### src/rtl/trace_monitor.sv
// trace_monitor
//   Captures the program counter whenever any enabled trigger channel fires.
//   Each entry holds the PC, a cycle-count timestamp and the index of the
//   lowest asserted trigger channel. Entries go into a first-word-fall-through
//   FIFO, so the oldest entry is always presented on rd_*. A free-running
//   cycle counter drives a sticky timeout flag.
//
// Parameters
//   XLEN       width of the captured PC
//   DEPTH      FIFO entries (power of 2, >= 2)
//   NUM_TRIG   number of trigger channels (>= 1)
//   TS_WIDTH   timestamp / cycle counter width
//   MAX_CYCLES cycle count at which timeout sets
//   MODE       0 = drop new captures when full, 1 = overwrite oldest entry
//
// Ports
//   clk, rst   clock and synchronous active-high reset (highest priority)
//   en, clr    capture enable; synchronous clear of FIFO, flags and counter
//   trig, pc   per-channel trigger strobes and the PC sampled on capture
//   rd_en      pop the head entry (ignored while empty)
//   rd_valid, rd_pc, rd_ts, rd_src   head entry, valid while non-empty
//   count      occupancy 0..DEPTH
//   overflow   sticky: a capture was dropped or an entry overwritten
//   cycle_cnt, timeout   free-running counter and sticky timeout flag
module trace_monitor #(
  parameter int unsigned XLEN       = 32,
  parameter int unsigned DEPTH      = 16,
  parameter int unsigned NUM_TRIG   = 2,
  parameter int unsigned TS_WIDTH   = 32,
  parameter int unsigned MAX_CYCLES = 200000,
  parameter int unsigned MODE       = 0,
  localparam int unsigned SRC_W     = (NUM_TRIG > 1) ? $clog2(NUM_TRIG) : 1,
  localparam int unsigned PTR_W     = $clog2(DEPTH),
  localparam int unsigned CNT_W     = $clog2(DEPTH) + 1
) (
  input  logic                clk,
  input  logic                rst,
  input  logic                en,
  input  logic                clr,
  input  logic [NUM_TRIG-1:0] trig,
  input  logic [XLEN-1:0]     pc,
  input  logic                rd_en,
  output logic                rd_valid,
  output logic [XLEN-1:0]     rd_pc,
  output logic [TS_WIDTH-1:0] rd_ts,
  output logic [SRC_W-1:0]    rd_src,
  output logic [CNT_W-1:0]    count,
  output logic                overflow,
  output logic [TS_WIDTH-1:0] cycle_cnt,
  output logic                timeout
);

  localparam logic [TS_WIDTH-1:0] LAST_CYCLE = TS_WIDTH'(MAX_CYCLES - 1);
  localparam logic [CNT_W-1:0]    FULL_CNT   = CNT_W'(DEPTH);

  // Entry storage; not reset, since the pointers and count define validity.
  logic [XLEN-1:0]     pc_mem_q  [DEPTH];
  logic [TS_WIDTH-1:0] ts_mem_q  [DEPTH];
  logic [SRC_W-1:0]    src_mem_q [DEPTH];

  logic [PTR_W-1:0]    wr_ptr_q, wr_ptr_d;
  logic [PTR_W-1:0]    rd_ptr_q, rd_ptr_d;
  logic [CNT_W-1:0]    count_q, count_d;
  logic                overflow_q, overflow_d;
  logic [TS_WIDTH-1:0] cycle_cnt_q, cycle_cnt_d;
  logic                timeout_q, timeout_d;

  logic                capture;
  logic                pop;
  logic                full;
  logic                mem_we;
  logic [SRC_W-1:0]    src_sel;

  // Lowest-index asserted trigger wins: scan from the top down so the
  // lowest set bit is the last assignment.
  always_comb begin
    src_sel = '0;
    for (int unsigned i = NUM_TRIG; i > 0; i--) begin
      if (trig[i-1]) src_sel = SRC_W'(i - 1);
    end
  end

  always_comb begin
    capture     = en && (|trig);
    full        = (count_q == FULL_CNT);
    pop         = rd_en && (count_q != '0);

    wr_ptr_d    = wr_ptr_q;
    rd_ptr_d    = rd_ptr_q;
    count_d     = count_q;
    overflow_d  = overflow_q;
    mem_we      = 1'b0;
    cycle_cnt_d = cycle_cnt_q + TS_WIDTH'(1);
    timeout_d   = timeout_q || (cycle_cnt_q == LAST_CYCLE);

    if (clr) begin
      wr_ptr_d    = '0;
      rd_ptr_d    = '0;
      count_d     = '0;
      overflow_d  = 1'b0;
      cycle_cnt_d = '0;
      timeout_d   = 1'b0;
    end else begin
      if (pop) rd_ptr_d = rd_ptr_q + PTR_W'(1);

      if (capture) begin
        if (!full || pop) begin
          // When full with a pop, wr_ptr equals the old head slot, which the
          // pop frees this same edge: pop-then-store without losing order.
          mem_we   = 1'b1;
          wr_ptr_d = wr_ptr_q + PTR_W'(1);
        end else if (MODE == 1) begin
          // Overwrite the oldest entry and advance the head past it.
          mem_we     = 1'b1;
          wr_ptr_d   = wr_ptr_q + PTR_W'(1);
          rd_ptr_d   = rd_ptr_q + PTR_W'(1);
          overflow_d = 1'b1;
        end else begin
          overflow_d = 1'b1;
        end
      end

      if (capture && !full && !pop) begin
        count_d = count_q + CNT_W'(1);
      end else if (pop && !capture) begin
        count_d = count_q - CNT_W'(1);
      end
    end
  end

  always_ff @(posedge clk) begin
    if (rst) begin
      wr_ptr_q    <= '0;
      rd_ptr_q    <= '0;
      count_q     <= '0;
      overflow_q  <= 1'b0;
      cycle_cnt_q <= '0;
      timeout_q   <= 1'b0;
    end else begin
      wr_ptr_q    <= wr_ptr_d;
      rd_ptr_q    <= rd_ptr_d;
      count_q     <= count_d;
      overflow_q  <= overflow_d;
      cycle_cnt_q <= cycle_cnt_d;
      timeout_q   <= timeout_d;
    end
  end

  always_ff @(posedge clk) begin
    if (!rst && mem_we) begin
      pc_mem_q[wr_ptr_q]  <= pc;
      ts_mem_q[wr_ptr_q]  <= cycle_cnt_q;
      src_mem_q[wr_ptr_q] <= src_sel;
    end
  end

  assign rd_valid  = (count_q != '0);
  assign rd_pc     = pc_mem_q[rd_ptr_q];
  assign rd_ts     = ts_mem_q[rd_ptr_q];
  assign rd_src    = src_mem_q[rd_ptr_q];
  assign count     = count_q;
  assign overflow  = overflow_q;
  assign cycle_cnt = cycle_cnt_q;
  assign timeout   = timeout_q;

endmodule

### config.mk
export PLATFORM = asap7
export DESIGN_NAME = trace_monitor
export DESIGN_NICKNAME = d
export VERILOG_FILES = /design/src/rtl/trace_monitor.sv
export SDC_FILE = /design/constraint.sdc
export NUM_CORES = 1
export LEC_CHECK = 0
export BUFFER_PORTS_ARGS = -buffer_cell BUFx4_ASAP7_75t_R
export CAP_MARGIN = 20
export CORE_MARGIN = 1.5
export CORE_UTILIZATION = 50
export CORNER = TC
export CTS_CLUSTER_DIAMETER = 15
export DETAILED_ROUTE_END_ITERATION = 7
export PLACE_DENSITY = 0.66
export SYNTH_ARGS = -nofsm -noshare
export SYNTH_HDL_FRONTEND = slang
export SYNTH_SLANG_ARGS = --single-unit
### constraint.sdc
# times in ps, capacitances in fF
create_clock -name clk -period 590 [get_ports clk]
set_clock_uncertainty 20 [all_clocks]
set_input_delay 29.5 -clock clk [delete_from_list [all_inputs] [get_ports clk]]
set_output_delay 29.5 -clock clk [all_outputs]
set_load 2 [all_outputs]
==> run_results.csv <==
group,metric,value,unit
routing,vias,50900,
worst_setup_path,cp_data_required_time,541,ps
routing,wl,16400,um
sta,setup_ws,-46.9,ps
yosys,syn_nets,6008,
yosys,synth_cell_types,24,
cells_and_area,layout_commonest_cell,"DFFHQNx1",
power_and_ir_drop,net-switching-power,1100,uW
yosys,synth_ff_type,"DFFHQNx1",
clock_tree,clk_latency,113,ps
worst_setup_path,worstSetupPathType,"reg2out",
place,dpl.hpwl,9170,um
sta,slew_violations,57,
sta,timing.fmax,1570,MHz
routing,route.m3.wl,8030,um
die,initial_core_util,50.4,%
global_route,track_usage,11.1,%
worst_setup_path,reg2reg_depth,8,
routing,vias_per_cell,8.03,
cells_and_area,stdcell_area,775,um^2
worst_setup_path,worstPathArrival,587,ps
routing,wl_per_cell,2.59,um
place,dpl_cell_area,735,um^2
die,die_y,41.4,um
routing,drt_iter0_drc,1185,
cells_and_area,layout-drive-gt1-share,27.6,%
clock_tree,cts_root_buf,"BUFx8",
run,maxCapViolations,0,
power_and_ir_drop,p_seq_share,51.2,%
yosys,ys_seq_elements,1091,
cells_and_area,final_cell_mix,"DFFHQNx1, NAND2x1, AO21x1, OA21x2, INVx1",
power_and_ir_drop,p_total,4630,uW
cells_and_area,antennaDiodeCount,0,
power_and_ir_drop,p_per_area,5970,nW/um^2
status,failed_checks,"slew limit, setup timing",
power_and_ir_drop,intPower,3530,uW
routing,m4_length,1310,um
routing,drc,0,
sta,hold_slack,10.5,ps
clock_tree,postCtsSetupBuffers,0,
yosys,synth-seq-area-share,43.2,%
place,port_buffers,143,
routing,dr.pass1.iters,4,
place,pre_cts_ws,109,ps
power_and_ir_drop,sw_frac_of_total,23.7,%
yosys,yosys_warnings,1,
hold_path,min_path_type,"in2reg",
clock_tree,cts_buffers,59,
clock_tree,cts.sinks,1091,
worst_setup_path,start_kind,"register",
sta,finalCritPeriodShare,108,%
yosys,synthCells,5967,
die,core-area,1460,um^2
sta,slew_headroom,-9.68,%
power_and_ir_drop,vdd_ir_drop_max,2690,uV
clock_tree,path_clk_slew,18,ps
yosys,synth_area_per_cell,0.123,um^2
cells_and_area,final_core_util,53.1,%
die,fp.dieW,41.4,um
sta,rsz0062_at_grt,"true",
yosys,async_flop_share,0,%
routing,wl_m2,6830,um
status,status,"complete, but fails checks",
place,gp_congestion,0.546,
yosys,synth.cell_area,736,um^2
power_and_ir_drop,clockPowerShare,35.8,%
worst_setup_path,critPathMaxFanout,124,
sta,period_needed,637,ps
cells_and_area,nets,5975,
sta,hold_violations,0,
worst_setup_path,end_kind,"output port",
hold_path,holdPathStages,6,
die,rows,141,
global_route,grt_pass1_vias,44200,
global_route,global_route.overflow_total,0,
global_route,grt_first_pass_wirelength,24700,um
clock_tree,cts_buffer_depth,3,
power_and_ir_drop,combPwrFrac,13.0,%
cells_and_area,area_delta_synth_final,5.35,%
routing,ant_nets,0,
global_route,grt_max_degree,142,
sta,worstMarginPinSlew,351,ps
clock_tree,h-tree-depth,2,
sta,final-setup-viol-count,10,
clock_tree,cts_tree,"done",
power_and_ir_drop,p_leak,0.827,uW
die,ios,144,
die,die_area,1710,um^2
[power groups by stage]
stage / clock network (uW) / registers, uW / logic, uW
floorplan: 0 / 2440 / 461
global placement: 0 / 2450 / 580
detailed placement: 0 / 2450 / 581
CTS: 1670 / 2370 / 605
global route: 1730 / 2370 / 632
finish: 1660 / 2370 / 603
[cell usage after synthesis, types with 2 or more instances]
cell | instances | area share, %
DFFHQNx1 | 1091 | 43
NAND2x1 | 969 | 12
AO21x1 | 793 | 9.4
OA21x2 | 579 | 8.0
INVx1 | 574 | 3.4
BUFx2 | 531 | 5.3
OA211x2 | 459 | 7.3
NOR2x1 | 368 | 4.4
AND3x1 | 327 | 3.9
OR3x1 | 178 | 2.1
AND2x2 | 33 | 0.39
OR2x2 | 13 | 0.15
OAI21x1 | 11 | 0.17
AND4x1 | 9 | 0.12
XNOR2x2 | 8 | 0.17
OR4x1 | 6 | 0.083
AOI21x1 | 4 | 0.063
OR5x1 | 4 | 0.063
AND5x1 | 2 | 0.032
FAx1 | 2 | 0.055
XNOR2x1 | 2 | 0.048
XOR2x2 | 2 | 0.044
[final timing paths]
kind / endpoint / start / slack (ps)
worst max-delay path: rd_pc[9] / register / -47
worst min register to register: register / rd_ptr_q[2] / 44
worst min-delay path: src_mem_q[6] / trig[0] / 10
worst max register to register: ts_mem_q[0][14] / count[2] / 104
[sequential cells by signal, indices dropped and copies added (netlist names), named ones only]
name       cells
timeout        1
overflow       1
src_mem_q     16
rd_ptr_q       4
pc_mem_q     512
cycle_cnt     32
ts_mem_q     512
wr_ptr_q       4
count          5
[worst max-delay path, cell delays in order (launching register included)]
cell	delay, ps
DFFHQNx3	102
BUFx10	51
OA211x2	92
OR3x1	31
OA211x2	36
AO21x1	25
BUFx4	29
[timing repair]
item | in CTS | in global routing
hold endpoints to repair | 550 | 0
hold buffers | 188 | 0
resized for setup | 0 | 0
setup endpoints to repair | 0 | 13
[logic make-up (layout without fill, tap and decap cells)]
logic type               count (synthesis)  count (layout)  share of synthesized area (%)
AO/OA/AOI/OAI                         1847            1847                           25.0
XOR/XNOR                                12              12                          0.266
adder cells (fa/ha/maj)                  2               2                         0.0555
AND/OR/NAND/NOR                       1909            1909                           22.8
buffers and inverters                 1106            1122                           8.69
flip-flops                            1091            1091                           43.2
[per-stage QoR]
step | instances | setup TNS (ps)
after global routing | 6336 | -0.413
after detailed placement | 6038 | 0
final | 6336 | -333
after global placement | 6038 | 0
after floorplan | 5967 | 0
after CTS | 6336 | 0
[cell type report]
type	count	area [um^2]
Multi-Input combinational cell	3770	354
Inverter	574	25.2
Timing Repair Buffer	438	41.4
Tap cell	353	10.3
Fill cell	7528	685
Clock inverter	13	1.84
Clock buffer	97	24.4
Sequential cell	1091	318
[metal layers]
| layer | track usage (%) | part of all wire (%) | vias to the layer above |
|---|---|---|---|
| M6 | 0 | 0.0061 | 0 |
| M4 | 1.52 | 8.0 | 200 |
| M1 | - | - | 19600 |
| M2 | 27.8 | 42 | 28600 |
| M3 | 23.3 | 49 | 2432 |
| M7 | 0 | 0 | - |
| M5 | 1.29 | 1.5 | 2 |
(Power assumes the default switching activity.)
